<file path="config.mk">
export PLATFORM = asap7
export DESIGN_NAME = conv_window_sequencer_flat
export DESIGN_NICKNAME = d
export VERILOG_FILES = /design/src/rtl/conv_pkg.sv /design/src/rtl/conv_window_sequencer_if.sv /design/src/rtl/conv_index_counter.sv /design/src/rtl/conv_window_sequencer.sv /design/src/flat_wrapper.sv
export SDC_FILE = /design/constraint.sdc
export NUM_CORES = 1
export LEC_CHECK = 0
export BUFFER_PORTS_ARGS = -buffer_cell BUFx4_ASAP7_75t_R
export CAP_MARGIN = 10
export CORE_ASPECT_RATIO = 1.5
export CORE_UTILIZATION = 55
export CORNER = BC
export DETAILED_ROUTE_END_ITERATION = 10
export PLACE_DENSITY = 0.75
export SKIP_LAST_GASP = 1
export SLEW_MARGIN = 20
export SYNTH_ARGS = -nofsm -noshare
export SYNTH_HDL_FRONTEND = slang
export SYNTH_SLANG_ARGS = --single-unit
</file>
<file path="constraint.sdc">
# times in ps, capacitances in fF
create_clock -name clk -period 650 [get_ports clk]
set_clock_uncertainty 15 [all_clocks]
set_input_delay 0 -clock clk [delete_from_list [all_inputs] [get_ports clk]]
set_output_delay 0 -clock clk [all_outputs]
set_load 0.5 [all_outputs]
</file>
<file path="src/rtl/conv_pkg.sv">
// Shared types and width helpers for the convolution window sequencer.
//   state_e   : sequencer FSM states
//   cnt_cmd_e : command from the FSM to the index counter
//   *_w()     : derived widths for addresses, positions and the accumulator
package conv_pkg;

  typedef enum logic [1:0] {
    IDLE,
    ISSUE,
    DRAIN,
    EMIT
  } state_e;

  // CMD_START and CMD_NEXT_POS both issue tap (0,0) of a fresh position in
  // the same cycle the position changes, so no cycle is lost between windows.
  typedef enum logic [1:0] {
    CMD_HOLD,
    CMD_START,
    CMD_NEXT_POS,
    CMD_TAP
  } cnt_cmd_e;

  // $clog2 collapses to 0 for a single entry; a zero-width bus is not legal.
  function automatic int clog2_min1(input int n);
    return (n <= 2) ? 1 : $clog2(n);
  endfunction

  function automatic int pix_addr_w(input int row_limit);
    return clog2_min1(row_limit * row_limit);
  endfunction

  function automatic int ker_addr_w(input int win);
    return clog2_min1(win * win);
  endfunction

  function automatic int pos_w(input int row_limit);
    return clog2_min1(row_limit);
  endfunction

  function automatic int tap_idx_w(input int win);
    return clog2_min1(win);
  endfunction

  // Full product width plus enough headroom for W*W terms.
  function automatic int acc_w(input int data_w, input int win);
    return 2 * data_w + $clog2(win * win);
  endfunction

endpackage

</file>
<file path="src/rtl/conv_window_sequencer_if.sv">
// Bus between the sequencer and its environment: start/status, the shared
// pixel/kernel read port, and the valid/ready result channel.
//   master : the sequencer side
//   slave  : buffers + downstream consumer side
interface conv_window_sequencer_if
  import conv_pkg::*;
#(
  parameter int ROW_LIMIT    = 10,
  parameter int WINDOWS_SIZE = 3,
  parameter int DATA_W       = 5
);
  localparam int PIX_AW = pix_addr_w(ROW_LIMIT);
  localparam int KER_AW = ker_addr_w(WINDOWS_SIZE);
  localparam int POS_W  = pos_w(ROW_LIMIT);
  localparam int ACC_W  = acc_w(DATA_W, WINDOWS_SIZE);

  logic              start;
  logic              busy;
  logic              done;
  logic              tap_rd;
  logic [PIX_AW-1:0] pix_addr;
  logic [KER_AW-1:0] ker_addr;
  logic [DATA_W-1:0] pix_data;
  logic [DATA_W-1:0] ker_data;
  logic              out_valid;
  logic              out_ready;
  logic [ACC_W-1:0]  out_data;
  logic [POS_W-1:0]  out_row;
  logic [POS_W-1:0]  out_col;

  modport master (
    input  start, pix_data, ker_data, out_ready,
    output busy, done, tap_rd, pix_addr, ker_addr,
           out_valid, out_data, out_row, out_col
  );

  modport slave (
    output start, pix_data, ker_data, out_ready,
    input  busy, done, tap_rd, pix_addr, ker_addr,
           out_valid, out_data, out_row, out_col
  );
endinterface

</file>
<file path="src/rtl/conv_index_counter.sv">
// Nested window-position (i,j) and kernel-tap (m,n) counters.
//   cmd_i       : hold / start pass / next position / next tap
//   pix_addr_o  : (i+m)*ROW_LIMIT + (j+n) of the tap being issued this cycle
//   ker_addr_o  : m*WINDOWS_SIZE + n of the tap being issued this cycle
//   row_o/col_o : current window position
//   last_tap_o  : the tap being issued is (W-1,W-1)
//   last_pos_o  : current position is the final one
module conv_index_counter
  import conv_pkg::*;
#(
  parameter int ROW_LIMIT    = 10,
  parameter int WINDOWS_SIZE = 3
) (
  input  logic                               clk,
  input  logic                               rst_n,
  input  cnt_cmd_e                           cmd_i,
  output logic [pix_addr_w(ROW_LIMIT)-1:0]   pix_addr_o,
  output logic [ker_addr_w(WINDOWS_SIZE)-1:0] ker_addr_o,
  output logic [pos_w(ROW_LIMIT)-1:0]        row_o,
  output logic [pos_w(ROW_LIMIT)-1:0]        col_o,
  output logic                               last_tap_o,
  output logic                               last_pos_o
);
  localparam int PIX_AW = pix_addr_w(ROW_LIMIT);
  localparam int KER_AW = ker_addr_w(WINDOWS_SIZE);
  localparam int POS_W  = pos_w(ROW_LIMIT);
  localparam int IDX_W  = tap_idx_w(WINDOWS_SIZE);

  localparam logic [POS_W-1:0] LAST_POS = POS_W'(ROW_LIMIT - WINDOWS_SIZE);
  localparam logic [IDX_W-1:0] LAST_IDX = IDX_W'(WINDOWS_SIZE - 1);

  logic [POS_W-1:0] i_q, j_q, sel_i, sel_j;
  logic [IDX_W-1:0] m_q, n_q, sel_m, sel_n, m_d, n_d;
  logic [31:0]      pix_row, pix_col;

  // The tap issued this cycle: a fresh position starts at tap (0,0),
  // otherwise the stored (m,n) pointer.
  // NOTE: every always_comb output gets a default first so no path leaves it unassigned (no latch).
  always_comb begin
    sel_i = i_q;
    sel_j = j_q;
    sel_m = m_q;
    sel_n = n_q;
    unique case (cmd_i)
      CMD_START: begin
        sel_i = '0;
        sel_j = '0;
        sel_m = '0;
        sel_n = '0;
      end
      CMD_NEXT_POS: begin
        sel_m = '0;
        sel_n = '0;
        if (j_q == LAST_POS) begin
          sel_j = '0;
          sel_i = i_q + POS_W'(1);
        end else begin
          sel_j = j_q + POS_W'(1);
        end
      end
      default: ;
    endcase
  end

  // Tap pointer after issuing the selected tap; wraps to (0,0) after the last.
  always_comb begin
    m_d = sel_m;
    n_d = sel_n + IDX_W'(1);
    if (sel_n == LAST_IDX) begin
      n_d = '0;
      m_d = (sel_m == LAST_IDX) ? '0 : sel_m + IDX_W'(1);
    end
  end

  always_comb begin
    pix_row    = 32'(sel_i) + 32'(sel_m);
    pix_col    = 32'(sel_j) + 32'(sel_n);
    pix_addr_o = PIX_AW'(pix_row * 32'(ROW_LIMIT) + pix_col);
    ker_addr_o = KER_AW'(32'(sel_m) * 32'(WINDOWS_SIZE) + 32'(sel_n));
  end

  // NOTE: sequential state uses non-blocking assignments so every register samples pre-edge values.
  always_ff @(posedge clk or negedge rst_n) begin
    if (!rst_n) begin
      i_q <= '0;
      j_q <= '0;
      m_q <= '0;
      n_q <= '0;
    end else if (cmd_i != CMD_HOLD) begin
      i_q <= sel_i;
      j_q <= sel_j;
      m_q <= m_d;
      n_q <= n_d;
    end
  end

  assign row_o      = i_q;
  assign col_o      = j_q;
  assign last_tap_o = (sel_m == LAST_IDX) && (sel_n == LAST_IDX);
  assign last_pos_o = (i_q == LAST_POS) && (j_q == LAST_POS);

endmodule

</file>
<file path="src/rtl/conv_window_sequencer.sv">
// Convolution pass sequencer with a single shared MAC.
//   clk, rst_n : clock, asynchronous active-low reset
//   bus        : start/busy/done, read strobe + pixel/kernel addresses,
//                returned samples, and the valid/ready result channel
// Walks every window position and kernel tap in raster order, accumulates
// pix*ker one cycle after each read, and emits one sum per position.
module conv_window_sequencer
  import conv_pkg::*;
#(
  parameter int ROW_LIMIT    = 10,
  parameter int WINDOWS_SIZE = 3,
  parameter int DATA_W       = 5
) (
  input logic                     clk,
  input logic                     rst_n,
  conv_window_sequencer_if.master bus
);
  localparam int PIX_AW = pix_addr_w(ROW_LIMIT);
  localparam int KER_AW = ker_addr_w(WINDOWS_SIZE);
  localparam int POS_W  = pos_w(ROW_LIMIT);
  localparam int ACC_W  = acc_w(DATA_W, WINDOWS_SIZE);
  localparam int PROD_W = 2 * DATA_W;

  state_e            state_q, state_d;
  cnt_cmd_e          cmd;
  logic              tap_rd_q, tap_rd_d;
  logic              rd_d1_q;            // read data for a tap is on the bus this cycle
  logic [PIX_AW-1:0] pix_addr_q, pix_addr_d, pix_addr_c;
  logic [KER_AW-1:0] ker_addr_q, ker_addr_d, ker_addr_c;
  logic [ACC_W-1:0]  acc_q, acc_d, acc_sum;
  logic [PROD_W-1:0] prod;
  logic              out_valid_q, out_valid_d;
  logic [ACC_W-1:0]  out_data_q, out_data_d;
  logic [POS_W-1:0]  out_row_q, out_row_d, out_col_q, out_col_d, row_c, col_c;
  logic              busy_q, busy_d, done_q, done_d;
  logic              last_tap, last_pos;

  conv_index_counter #(
    .ROW_LIMIT   (ROW_LIMIT),
    .WINDOWS_SIZE(WINDOWS_SIZE)
  ) u_idx (
    .clk       (clk),
    .rst_n     (rst_n),
    .cmd_i     (cmd),
    .pix_addr_o(pix_addr_c),
    .ker_addr_o(ker_addr_c),
    .row_o     (row_c),
    .col_o     (col_c),
    .last_tap_o(last_tap),
    .last_pos_o(last_pos)
  );

  // Counter command is kept apart from the next-state logic: last_tap
  // depends on the command, and the next state depends on last_tap.
  always_comb begin
    cmd = CMD_HOLD;
    unique case (state_q)
      IDLE:    if (bus.start) cmd = CMD_START;
      ISSUE:   cmd = CMD_TAP;
      EMIT:    if (bus.out_ready && !last_pos) cmd = CMD_NEXT_POS;
      default: ;
    endcase
  end

  assign prod    = PROD_W'(bus.pix_data) * PROD_W'(bus.ker_data);
  assign acc_sum = acc_q + ACC_W'(prod);

  always_comb begin
    state_d     = state_q;
    tap_rd_d    = 1'b0;
    pix_addr_d  = pix_addr_q;
    ker_addr_d  = ker_addr_q;
    acc_d       = rd_d1_q ? acc_sum : acc_q;
    out_valid_d = out_valid_q;
    out_data_d  = out_data_q;
    out_row_d   = out_row_q;
    out_col_d   = out_col_q;
    busy_d      = busy_q;
    done_d      = 1'b0;

    unique case (state_q)
      IDLE: begin
        if (bus.start) begin
          busy_d  = 1'b1;
          acc_d   = '0;
          state_d = last_tap ? DRAIN : ISSUE;
        end
      end
      ISSUE: begin
        if (last_tap) state_d = DRAIN;
      end
      DRAIN: begin
        // Wait out the buffer read latency: leave once the final product
        // is on the bus and no read is still in flight.
        if (!tap_rd_q && rd_d1_q) begin
          state_d     = EMIT;
          out_valid_d = 1'b1;
          out_data_d  = acc_sum;
          out_row_d   = row_c;
          out_col_d   = col_c;
        end
      end
      EMIT: begin
        if (bus.out_ready) begin
          out_valid_d = 1'b0;
          acc_d       = '0;
          if (last_pos) begin
            state_d = IDLE;
            busy_d  = 1'b0;
            done_d  = 1'b1;
          end else begin
            state_d = last_tap ? DRAIN : ISSUE;
          end
        end
      end
      default: state_d = IDLE;
    endcase

    if (cmd != CMD_HOLD) begin
      tap_rd_d   = 1'b1;
      pix_addr_d = pix_addr_c;
      ker_addr_d = ker_addr_c;
    end
  end

  always_ff @(posedge clk or negedge rst_n) begin
    if (!rst_n) begin
      state_q     <= IDLE;
      tap_rd_q    <= 1'b0;
      rd_d1_q     <= 1'b0;
      pix_addr_q  <= '0;
      ker_addr_q  <= '0;
      acc_q       <= '0;
      out_valid_q <= 1'b0;
      out_data_q  <= '0;
      out_row_q   <= '0;
      out_col_q   <= '0;
      busy_q      <= 1'b0;
      done_q      <= 1'b0;
    end else begin
      state_q     <= state_d;
      tap_rd_q    <= tap_rd_d;
      rd_d1_q     <= tap_rd_q;
      pix_addr_q  <= pix_addr_d;
      ker_addr_q  <= ker_addr_d;
      acc_q       <= acc_d;
      out_valid_q <= out_valid_d;
      out_data_q  <= out_data_d;
      out_row_q   <= out_row_d;
      out_col_q   <= out_col_d;
      busy_q      <= busy_d;
      done_q      <= done_d;
    end
  end

  assign bus.tap_rd    = tap_rd_q;
  assign bus.pix_addr  = pix_addr_q;
  assign bus.ker_addr  = ker_addr_q;
  assign bus.out_valid = out_valid_q;
  assign bus.out_data  = out_data_q;
  assign bus.out_row   = out_row_q;
  assign bus.out_col   = out_col_q;
  assign bus.busy      = busy_q;
  assign bus.done      = done_q;

endmodule

</file>
<file path="src/flat_wrapper.sv">
// flat-port wrapper written by rule: the top's interface ports become plain ports
module conv_window_sequencer_flat import conv_pkg::*;
#(
  parameter int ROW_LIMIT    = 10,
  parameter int WINDOWS_SIZE = 3,
  parameter int DATA_W       = 5
)
  (clk, rst_n, bus_start, bus_pix_data, bus_ker_data, bus_out_ready, bus_busy, bus_done, bus_tap_rd, bus_pix_addr, bus_ker_addr, bus_out_valid, bus_out_data, bus_out_row, bus_out_col);
  conv_window_sequencer_if #(.ROW_LIMIT(ROW_LIMIT), .WINDOWS_SIZE(WINDOWS_SIZE), .DATA_W(DATA_W)) bus_i ();
  input logic clk;
  input logic rst_n;
  input wire logic [$bits(bus_i.start)-1:0] bus_start;
  input wire logic [$bits(bus_i.pix_data)-1:0] bus_pix_data;
  input wire logic [$bits(bus_i.ker_data)-1:0] bus_ker_data;
  input wire logic [$bits(bus_i.out_ready)-1:0] bus_out_ready;
  output wire logic [$bits(bus_i.busy)-1:0] bus_busy;
  output wire logic [$bits(bus_i.done)-1:0] bus_done;
  output wire logic [$bits(bus_i.tap_rd)-1:0] bus_tap_rd;
  output wire logic [$bits(bus_i.pix_addr)-1:0] bus_pix_addr;
  output wire logic [$bits(bus_i.ker_addr)-1:0] bus_ker_addr;
  output wire logic [$bits(bus_i.out_valid)-1:0] bus_out_valid;
  output wire logic [$bits(bus_i.out_data)-1:0] bus_out_data;
  output wire logic [$bits(bus_i.out_row)-1:0] bus_out_row;
  output wire logic [$bits(bus_i.out_col)-1:0] bus_out_col;
  assign bus_i.start = bus_start;
  assign bus_i.pix_data = bus_pix_data;
  assign bus_i.ker_data = bus_ker_data;
  assign bus_i.out_ready = bus_out_ready;
  assign bus_busy = bus_i.busy;
  assign bus_done = bus_i.done;
  assign bus_tap_rd = bus_i.tap_rd;
  assign bus_pix_addr = bus_i.pix_addr;
  assign bus_ker_addr = bus_i.ker_addr;
  assign bus_out_valid = bus_i.out_valid;
  assign bus_out_data = bus_i.out_data;
  assign bus_out_row = bus_i.out_row;
  assign bus_out_col = bus_i.out_col;
  conv_window_sequencer #(.ROW_LIMIT(ROW_LIMIT), .WINDOWS_SIZE(WINDOWS_SIZE), .DATA_W(DATA_W)) u_core (.clk(clk), .rst_n(rst_n), .bus(bus_i));
endmodule
</file>
==> impl_results.md, run 1 <==
* Internal power at 0.000210 W
* CTS sink count at 66
* Worst path bufs/invs at 3
* Final Setup Violations at 0
* Initial DRC count at 151
* Clock root cell: BUFx4
* Chip Width at 11.6 microns
* Peak supply drop at 1.14 mV
* Cell Pwr Density at 3810 nW/um^2
* Lkg Pwr at 53.0 nW
* PostCTS Resize Cnt at 0
* Yosys top cell by area: DFFASRHQNx1
* Async SR Flop Fraction at 100%
* Arrival time worst endpoint at 569 ps
* Congestion Overflow GR at 0
* Slew @ Worst Pin at 247 ps
* Worst path top cell family by delay: simple AND/OR/NAND/NOR gates
* Reg2reg path depth at 18
* Share of cells above drive strength 1 at 37.1%
* Post-layout min period at 550 ps
* Starting Density at 56.7%
* Core ar. at 133 sq um
* FP Rows at 52
* Final Hold Vio Count at 1
* Worst EP required at 669 ps
* Reg2Reg Launch Point: u_core.state_q[1]
* Post-synthesis cell area at 75.7 sq um
* CP Launch Point: u_core.state_q[1]
* DR DRC count at 0
* Sw Share at 36.4%
* Largest net degree at the start of global routing at 67
* Drt wl/cell at 1.82 microns
* CTS tree: built
* Port bufs at 50
* DIE AREA at 189 sq um
* Failing checks: negative hold slack
* Area grow syn2layout at 14.7%
* CP peak stage delay at 67 ps
* Clock buffer depth at 2
* Final wirelength at 1430 microns
* Most area-consuming cells after synthesis: DFFASRHQNx1, NAND2x1, XNOR2x2, OA21x2, FAx1
* Post-DP HPWL at 1090 microns
* Max FO, Critical Path at 10
* CTS Buf Count at 9
* Synth Flop Type: DFFASRHQNx1
* Num ports at 51
* Startpoint Class: flip-flop
* Vias per cell at 6.59
* Synth warn at 1
* GRT Util Overall at 9.46%
* # Max-Cap Violations at 0
* Crit path depth at 18
* Post-Route Setup TNS at 0 ps
* Cell mode on critical path: OA21x2
* Endpoint type of the worst setup path: flip-flop
* Clk slew on worst S/H paths at 17 ps
* DRT Pass-1 Iters at 3
* Crit-path slowest cell: DFFASRHQNx1
* Status: complete, but fails checks
* Comb pwr share at 34.3%
* First-pass GRT wire length at 2360 microns
* Sequential area share after synthesis at 33.1%
* Routability cong. at 0.535
* Hold_buf cts at 10
* Yosys cell types at 48
* RSZ-0062 raised after global routing: false
* Syn_area_per_cell at 0.133 sq um
* Max Fclk at 1820 MHz
* Postcts setup bufs at 0
* Power share of the clock group at 36.1%
* Post-route ant nets at 0
* Final nets at 711
* CP Cell Sequence: INVx1 -> AND3x1 -> AND4x1 -> OA21x2 -> INVx2 -> FAx1 -> INVx1 -> OA21x2 -> OA31x2 -> OR4x1 -> OA211x2 -> OR4x1 -> OR2x2 -> AO221x1 -> OA21x2 -> FAx1 -> AND2x2 -> AO21x1
* Vias in the first global route at 5,024
* Setup Crit Path Kind: flip-flop to flip-flop
* Max_slew headroom at 22.7%
* Die Y-Extent at 16.4 microns
* Hold Crit Class: input pin to asynchronous set/reset pin
* Antenna diodes at 0
* Htree depth at 3
* Clock Latency Late Sink at 47 ps
* Final hold slack at -0.294 ps
* #FFs+latches synth at 66
* Top-count cell post-synth: INVx1
* Sequential share of power at 29.6%
* Post-synth top area share at 33.1%
* Pins Over Slew Limit at 0
* Synth Instances at 571
* P_sw at 0.000121 W
* Fin crit share at 84.6%
* Via count at 5,189
* Top cells by count, synth: INVx1, DFFASRHQNx1, NAND2x1
-- flip-flops by register name, indices dropped and copies added (netlist names), 2 cells and up --
signal / count
u_core.u_idx.n_q: 2
u_core.bus.pix_addr: 7
u_core.state_q: 2
u_core.bus.out_row: 4
u_core.acc_q: 14
u_core.bus.out_col: 4
u_core.bus.ker_addr: 4
u_core.u_idx.col_o: 4
u_core.u_idx.row_o: 4
u_core.bus.out_data: 14
u_core.u_idx.m_q: 2
-- worst paths after layout --
| kind | endpoint | slack [ps] |
|---|---|---|
| setup / recovery | u_core.bus.pix_addr[4] | 100 |
| hold / removal | u_core.bus.out_col[1] | -0.3 |
| setup reg to reg | u_core.bus.pix_addr[4] | 100 |
| hold reg to reg | u_core.rd_d1_q | 25 |
| max in group asynchronous | u_core.u_idx.col_o[1] | 559 |
| min in group clk | u_core.state_q[1] | 4 |
-- cell usage in the layout, fill, tap and decap left out, types with 3 or more instances in the layout --
cell / instances
AND2x2: 41
OR2x2: 9
OAI21x1: 11
OA211x2: 12
INVx4: 3
XNOR2x2: 29
AND3x1: 26
BUFx2: 11
AOI21x1: 5
AO21x1: 37
OR4x1: 7
OA31x2: 6
BUFx4: 59
OR3x1: 9
TIEHIx1: 66
AND4x1: 6
OR5x1: 4
INVx1: 79
MAJx2: 13
NAND2x1: 59
AND5x1: 3
OA21x2: 37
FAx1: 18
DFFASRHQNx1: 66
OR3x2: 3
NOR2x1: 22
AO32x1: 3
XOR2x2: 13
-- power groups by stage --
stage / combinational [W] / clock, W / sequential [W]
3_3_place_gp: 0.000111 / 0 / 0.000100
3_5_place_dp: 0.000112 / 0 / 0.000101
4_1_cts: 0.000113 / 0.000121 / 0.0000980
2_1_floorplan: 0.000100 / 0 / 0.0000990
5_1_grt: 0.000118 / 0.000125 / 0.0000982
6_report: 0.000114 / 0.000119 / 0.0000980
-- layer usage --
metal	global-route usage, %	vias up	wire [microns]
M1	-	1980	-
M2	18.9	2943	484
M3	22.4	221	829
M4	1.72	45	77
M5	2.56	0	42
M6	0	0	0
M7	0	-	0
-- cell families after synthesis --
| logic type | synth area share, % |
|---|---|
| AOI/OAI and AO/OA | 17.8 |
| xor gates and xnor gates | 9.13 |
| adders and majority gates | 7.11 |
| buffers and inverters | 8.11 |
| DFF | 33.1 |
| other | 0.0578 |
| and+or+nand+nor | 24.7 |
-- stage by stage --
step,total power [W],std cells,setup slack [ps],utilization [%],area (sq um)
final,0.000331,788,100,65.1,86.8
after global routing,0.000341,788,90.6,65.1,86.8
after CTS,0.000333,788,106,65.1,86.8
after detailed placement,0.000212,762,109,63.1,84.3
after global placement,0.000211,762,123,63.1,84.3
after floorplan,0.000199,636,158,-,78.5
-- worst reg2reg max path, delay by kind of cell (launching register included) --
| family | cells | stage delay (ps) |
|---|---|---|
| AND/OR/NAND/NOR | 6 | 187 |
| AO/OA/AOI/OAI | 7 | 148 |
| flip-flops | 1 | 67 |
| adder cells (fa/ha/maj) | 2 | 60 |
| buffers and inverters | 3 | 60 |
-- final cells by class --
type | count | area [sq um]
Clock buffer | 13 | 1.57
Clock inverter | 3 | 0.248
Fill cell | 735 | 46.6
Inverter | 82 | 3.66
Multi-Input combinational cell | 393 | 44.5
Sequential cell | 66 | 25.0
Tap cell | 104 | 3.03
Tie cell | 66 | 2.89
Timing Repair Buffer | 61 | 5.92
No activity file was read; power rests on OpenSTA's default activity.
==> run 2: changes to the inputs <==
Settings changed: PLACE_DENSITY 0.75 to 0.78.
Clock period 650 ps to 470 ps, I/O delays scaled along.
==> impl_results.md, run 2 (synthesized netlist as in run 1, its figures left out) <==
* Status: complete, but fails checks
* Failing checks: negative hold slack
* Port bufs at 50 (unchanged)
* Multi-input logic area at 44.5 sq um (about the same)
* Lkg Pwr at 58.1 nW (+9.7%)
* FP Rows at 52 (unchanged)
* Post-route ant nets at 0 (unchanged)
* Drt wl/cell at 1.78 microns (-1.9%)
* Worst path bufs/invs at 3 (unchanged)
* Slew @ Worst Pin at 266 ps (+18.8 ps)
* Fillers at 725 (-1.4%)
* Starting Density at 56.7% (unchanged)
* Share of cells above drive strength 1 at 41.5% (+4.3 points)
* Most frequent cells in the layout: INVx1, DFFASRHQNx1, TIEHIx1
* Post-DP HPWL at 1180 microns (+8.2%)
* Peak supply drop at 1.89 mV (+65%)
* DIE AREA at 189 sq um (unchanged)
* Hold Crit Class: input pin to asynchronous set/reset pin
* Post-Layout Cell Count at 837 (+6.2%)
* First-pass GRT wire length at 2460 microns (+4.5%)
* CTS Buf Count at 9 (unchanged)
* Reg2reg path depth at 12 (-6)
* CP peak stage delay at 128 ps (+60 ps)
* Max Fclk at 2180 MHz (+20%)
* Die Y-Extent at 16.4 microns (unchanged)
* Startpoint Class: flip-flop
* Via count at 5,406 (+4.2%)
* Clock Latency Late Sink at 47 ps (about the same)
* Post-layout min period at 459 ps (-90.5 ps)
* Worst path top cell family by delay: adder cells
* Antenna diodes at 0 (unchanged)
* # Max-Cap Violations at 0 (unchanged)
* Final Setup Violations at 0 (unchanged)
* Pins Over Slew Limit at 0 (unchanged)
* Crit-path slowest cell: FAx1
* Crit path depth at 12 (-6)
* Largest net degree at the start of global routing at 67 (unchanged)
* Num ports at 51 (unchanged)
* Core ar. at 133 sq um (unchanged)
* GRT Util Overall at 9.94% (+0.48 points)
* Clk slew on worst S/H paths at 16 ps (about the same)
* Final nets at 760 (+6.9%)
* Max_slew headroom at 16.8% (-5.9 points)
* RSZ-0062 raised after global routing: false
* Chip Width at 11.6 microns (unchanged)
* Setup Crit Path Kind: flip-flop to flip-flop
* Initial DRC count at 162 (+7.3%)
* Final Hold Vio Count at 7 (+6)
* # placed instances at 810 (+6.3%)
* Final wirelength at 1490 microns (+4.2%)
* Fin crit share at 97.7% (+13 points)
* Fin util at 68.4% (+3.3 points)
* Area grow syn2layout at 20.5%
* DRT Pass-1 Iters at 4 (+1)
* CP Cell Sequence: OR4x1 -> BUFx3 -> OA31x2 -> OA21x2 -> INVx3 -> FAx1 -> INVx1 -> AO221x1 -> OA21x2 -> FAx1 -> AND2x2 -> AO21x1
* Routability cong. at 0.541 (+1.1%)
* Max FO, Critical Path at 9 (-1)
* DR DRC count at 0 (unchanged)
* Congestion Overflow GR at 0 (unchanged)
* Endpoint type of the worst setup path: flip-flop
* Arrival time worst endpoint at 478 ps (-91 ps)
* Reg area at 25.0 sq um (unchanged)
* Htree depth at 3 (unchanged)
* Commonest non-fill, non-tap cell in the layout: INVx1
* Clock buffer depth at 2 (unchanged)
* Cell Pwr Density at 5150 nW/um^2 (+35%)
* Vias per cell at 6.46 (-1.9%)
* Worst EP required at 488 ps (-180 ps)
* Final hold slack at -10.4 ps (-10.1 ps)
* Clock root cell: BUFx4
* CTS tree: built
* Vias in the first global route at 5,385 (+7.2%)
* CTS sink count at 66 (unchanged)
* PostCTS Resize Cnt at 0 (unchanged)
==> run 2: power by group <==
group | total (W) | switching, W | leakage (nW) | internal, W
sequential | 0.000134 | 0.00000466 | 6.84 | 0.000129
combinational | 0.000171 | 0.0000852 | 49.9 | 0.0000856
clock | 0.000165 | 0.0000801 | 1.44 | 0.0000854
total | 0.000470 | 0.000170 | 58.1 | 0.000300
==> run 2: cell type report <==
class | count | area share, %
Multi-Input combinational cell | 393 | 48.8
Sequential cell | 66 | 27.4
Timing Repair Buffer | 110 | 11.3
Inverter | 82 | 4.03
Tap cell | 104 | 3.32
Tie cell | 66 | 3.16
Clock buffer | 13 | 1.73
Clock inverter | 3 | 0.272
==> run 2: per-layer routing <==
metal | track usage (%) | wire [microns]
M6 | 0 | 0
M3 | 24.7 | 895
M5 | 2.91 | 47
M4 | 1.76 | 87
M7 | 0 | 0
M2 | 18.2 | 464
==> run 2: worst register-to-register path: cells and delay by family, from the launching register on <==
family | cells | stage delay, ps
buf+inv | 3 | 68
flops | 1 | 52
simple gates | 2 | 50
fa+ha+maj | 2 | 156
compound gates | 5 | 105
==> run 2: per-stage QoR <==
step | total power (W) | setup TNS [ps] | worst slack, ps | area (sq um)
6_report | 0.000470 | 0 | 10.6 | 91.2
5_1_grt | 0.000485 | 0 | 0.427 | 91.2
4_1_cts | 0.000470 | 0 | 0.837 | 91.0
3_5_place_dp | 0.000304 | -5.82 | -5.82 | 88.5
3_3_place_gp | 0.000303 | 0 | 6.69 | 88.5
2_1_floorplan | 0.000276 | -22.7 | -12.0 | 78.6
==> run 2: repair_timing <==
action                                 4_1_cts  5_1_grt
setup endpoints to repair                    0        4
endpoints found under the hold margin       77        0
hold buffers                                 8        0
setup buffers                                0        3
==> run 2: worst paths after layout <==
| path | from | slack, ps | to |
|---|---|---|---|
| max | u_core.u_idx.col_o[1] | 11 | u_core.bus.pix_addr[4] |
| min | rst_n | -10 | u_core.bus.out_col[0] |
| max reg2reg | u_core.u_idx.col_o[1] | 11 | u_core.bus.pix_addr[4] |
| min reg2reg | u_core.bus.tap_rd | 27 | u_core.rd_d1_q |
| max in group asynchronous | rst_n | 376 | u_core.bus.pix_addr[4] |
| min in group clk | bus_out_ready | 6 | u_core.u_idx.row_o[1] |
==> run 3: changes to the inputs <==
Settings changed: CORE_UTILIZATION 55 to 49, PLACE_DENSITY 0.78 to 0.71.
==> impl_results.md, run 3 (synthesized netlist as in run 1, its figures left out) <==
* Post-layout min period at 460 ps (+1.05 ps)
* Post-route total power at 0.000469 W (-0.18%)
* Fillers at 845 (+17%)
* Vias per cell at 6.28 (-2.7%)
* FP Rows at 56 (+7.7%)
* Htree depth at 3 (unchanged)
* Vias in the first global route at 5,228 (-2.9%)
* Port bufs at 50 (unchanged)
* Share of cells above drive strength 1 at 41.1% (-0.40 points)
* Worst EP required at 488 ps (about the same)
* Crit-path slowest cell: FAx1
* Post-DP HPWL at 1160 microns (-2.0%)
* Clock Latency Late Sink at 46 ps (about the same)
* GRT Util Overall at 8.78% (-1.2 points)
* M3 WL at 868 microns (-3.0%)
* Largest net degree at the start of global routing at 67 (unchanged)
* Most frequent cells in the layout: INVx1, DFFASRHQNx1, TIEHIx1
* WL M4 at 85 microns (-2.3%)
* Setup Crit Path Kind: flip-flop to flip-flop
* # Max-Cap Violations at 0 (unchanged)
* Cell Pwr Density at 5150 nW/um^2 (-0.12%)
* Congestion Overflow GR at 0 (unchanged)
* DRT Pass-1 Iters at 4 (unchanged)
* CTS Buf Count at 9 (unchanged)
* Antenna diodes at 0 (unchanged)
* Startpoint Class: flip-flop
* Initial DRC count at 132 (-19%)
* Arrival time worst endpoint at 478 ps (about the same)
* Num ports at 51 (unchanged)
* Cell mode on critical path: FAx1
* Final Hold Vio Count at 0 (-7)
* Area grow syn2layout at 20.5% (about the same)
* Slew @ Worst Pin at 222 ps (-43.7 ps)
* Starting Density at 49.6% (-7.1 points)
* Endpoint type of the worst setup path: flip-flop
* Pins Over Slew Limit at 0 (unchanged)
* Post-Route Setup TNS at 0 ps (unchanged)
* Max Fclk at 2170 MHz (-0.23%)
* Via count at 5,279 (-2.3%)
* Post-route ant nets at 0 (unchanged)
* CTS tree: built
* RSZ-0062 raised after global routing: true
* CP peak stage delay at 128 ps (about the same)
* CTS sink count at 66 (unchanged)
* PostCTS Resize Cnt at 0 (unchanged)
* GRT M2 Usage at 17.3% (-0.98 points)
* WL M2 at 501 microns (+8.0%)
* M4 usage at 1.65% (-0.11 points)
* Clock buffer depth at 2 (unchanged)
* DIE AREA at 209 sq um (+10%)
* Fin crit share at 98.0% (+0.22 points)
* Peak supply drop at 2.13 mV (+13%)
* Lkg Pwr at 57.6 nW (-0.92%)
* First-pass GRT wire length at 2430 microns (-1.5%)
* Max FO, Critical Path at 9 (unchanged)
* Commonest non-fill, non-tap cell in the layout: INVx1
* Core ar. at 153 sq um (+14%)
* Status: finished, final reports clean
* Clk slew on worst S/H paths at 17 ps (about the same)
* Clock root cell: BUFx4
* Die Y-Extent at 17.2 microns (+5.2%)
* CP Cell Sequence: BUFx3 -> AND3x1 -> NOR2x1 -> OA31x2 -> OA21x2 -> INVx3 -> FAx1 -> INVx1 -> XNOR2x2 -> INVx2 -> FAx1 -> AND2x2 -> AO21x1
* DR DRC count at 0 (unchanged)
* Max_slew headroom at 30.5% (+14 points)
* Final Setup Violations at 0 (unchanged)
* Hold Crit Class: input pin to flip-flop
* Setup slack, reg-to-reg at 10 ps (about the same)
* Drt wl/cell at 1.77 microns (-0.76%)
* Chip Width at 12.1 microns (+4.9%)
* Final nets at 758 (-0.26%)
* M3 usage at 21.1% (-3.6 points)
* Final wirelength at 1490 microns (-0.40%)
* Routability cong. at 0.527 (-2.5%)
* Gr busiest metal: M3
==> run 3: cell count changes in the layout (fill, tap and decap cells not counted), sizes merged <==
cell  change
BUF       -3
INV       -2
==> run 3: metal layers <==
layer / vias up / share of wire (%)
M2: 2960 / 34
M6: 0 / 0
M1: 2071 / -
M5: 0 / 2.2
M4: 41 / 5.7
M3: 207 / 58
M7: - / 0
==> run 3: cell type report <==
cell class	instances	area, sq um	area share, %
Multi-Input combinational cell	393	44.5	48.8
Sequential cell	66	25.0	27.4
Timing Repair Buffer	108	10.1	11.1
Inverter	82	3.67	4.03
Tap cell	112	3.27	3.58
Tie cell	66	2.89	3.17
Clock buffer	12	1.62	1.78
Clock inverter	1	0.0875	0.0960
==> run 3: final timing paths <==
path                                                 to         startpoint  cells after the start
max in group asynchronous       u_core.bus.out_data[11]              rst_n                      3
worst min register to register           u_core.rd_d1_q  u_core.bus.tap_rd                      1
worst max register to register   u_core.bus.pix_addr[4]  u_core.state_q[0]                     13
worst max-delay path             u_core.bus.pix_addr[4]  u_core.state_q[0]                     13
min in group asynchronous        u_core.bus.out_data[0]              rst_n                      3
worst min-delay path                  u_core.state_q[1]          bus_start                      5
==> run 3: through the flow <==
step | instance area (sq um) | instances | utilization (%) | hold WS, ps | setup WS, ps
5_1_grt | 91.2 | 840 | 59.7 | 0.416 | -4.66
2_1_floorplan | 78.6 | 636 | - | -31.9 | -12.0
4_1_cts | 90.6 | 834 | 59.4 | 1.22 | 0.526
3_3_place_gp | 88.2 | 811 | 57.7 | 11.4 | 3.01
3_5_place_dp | 88.2 | 811 | 57.7 | 11.4 | -5.99
6_report | 91.2 | 840 | 59.7 | 1.92 | 9.53
==> run 3: timing repair <==
item | CTS | global route
setup buffers | 2 | 6
endpoints found under the setup margin | 2 | 4
endpoints found under the hold margin | 75 | 0
hold buffers | 8 | 0
pin swaps | 0 | 4
gates cloned | 0 | 0
==> run 3: power by group <==
group / total, W / internal (W) / switching [W]
combinational: 0.000171 / 0.0000864 / 0.0000850
clock: 0.000164 / 0.0000897 / 0.0000742
sequential: 0.000134 / 0.000129 / 0.00000469
==> run 3: worst max-delay path: cells and delay by family (launching register included) <==
| kind | cells | cell delay [ps] |
|---|---|---|
| adder cells (fa/ha/maj) | 2 | 157 |
| buffers and inverters | 4 | 75 |
| AO/OA/AOI/OAI | 3 | 58 |
| flip-flops | 1 | 56 |
| AND/OR/NAND/NOR | 3 | 47 |
| XOR/XNOR | 1 | 34 |
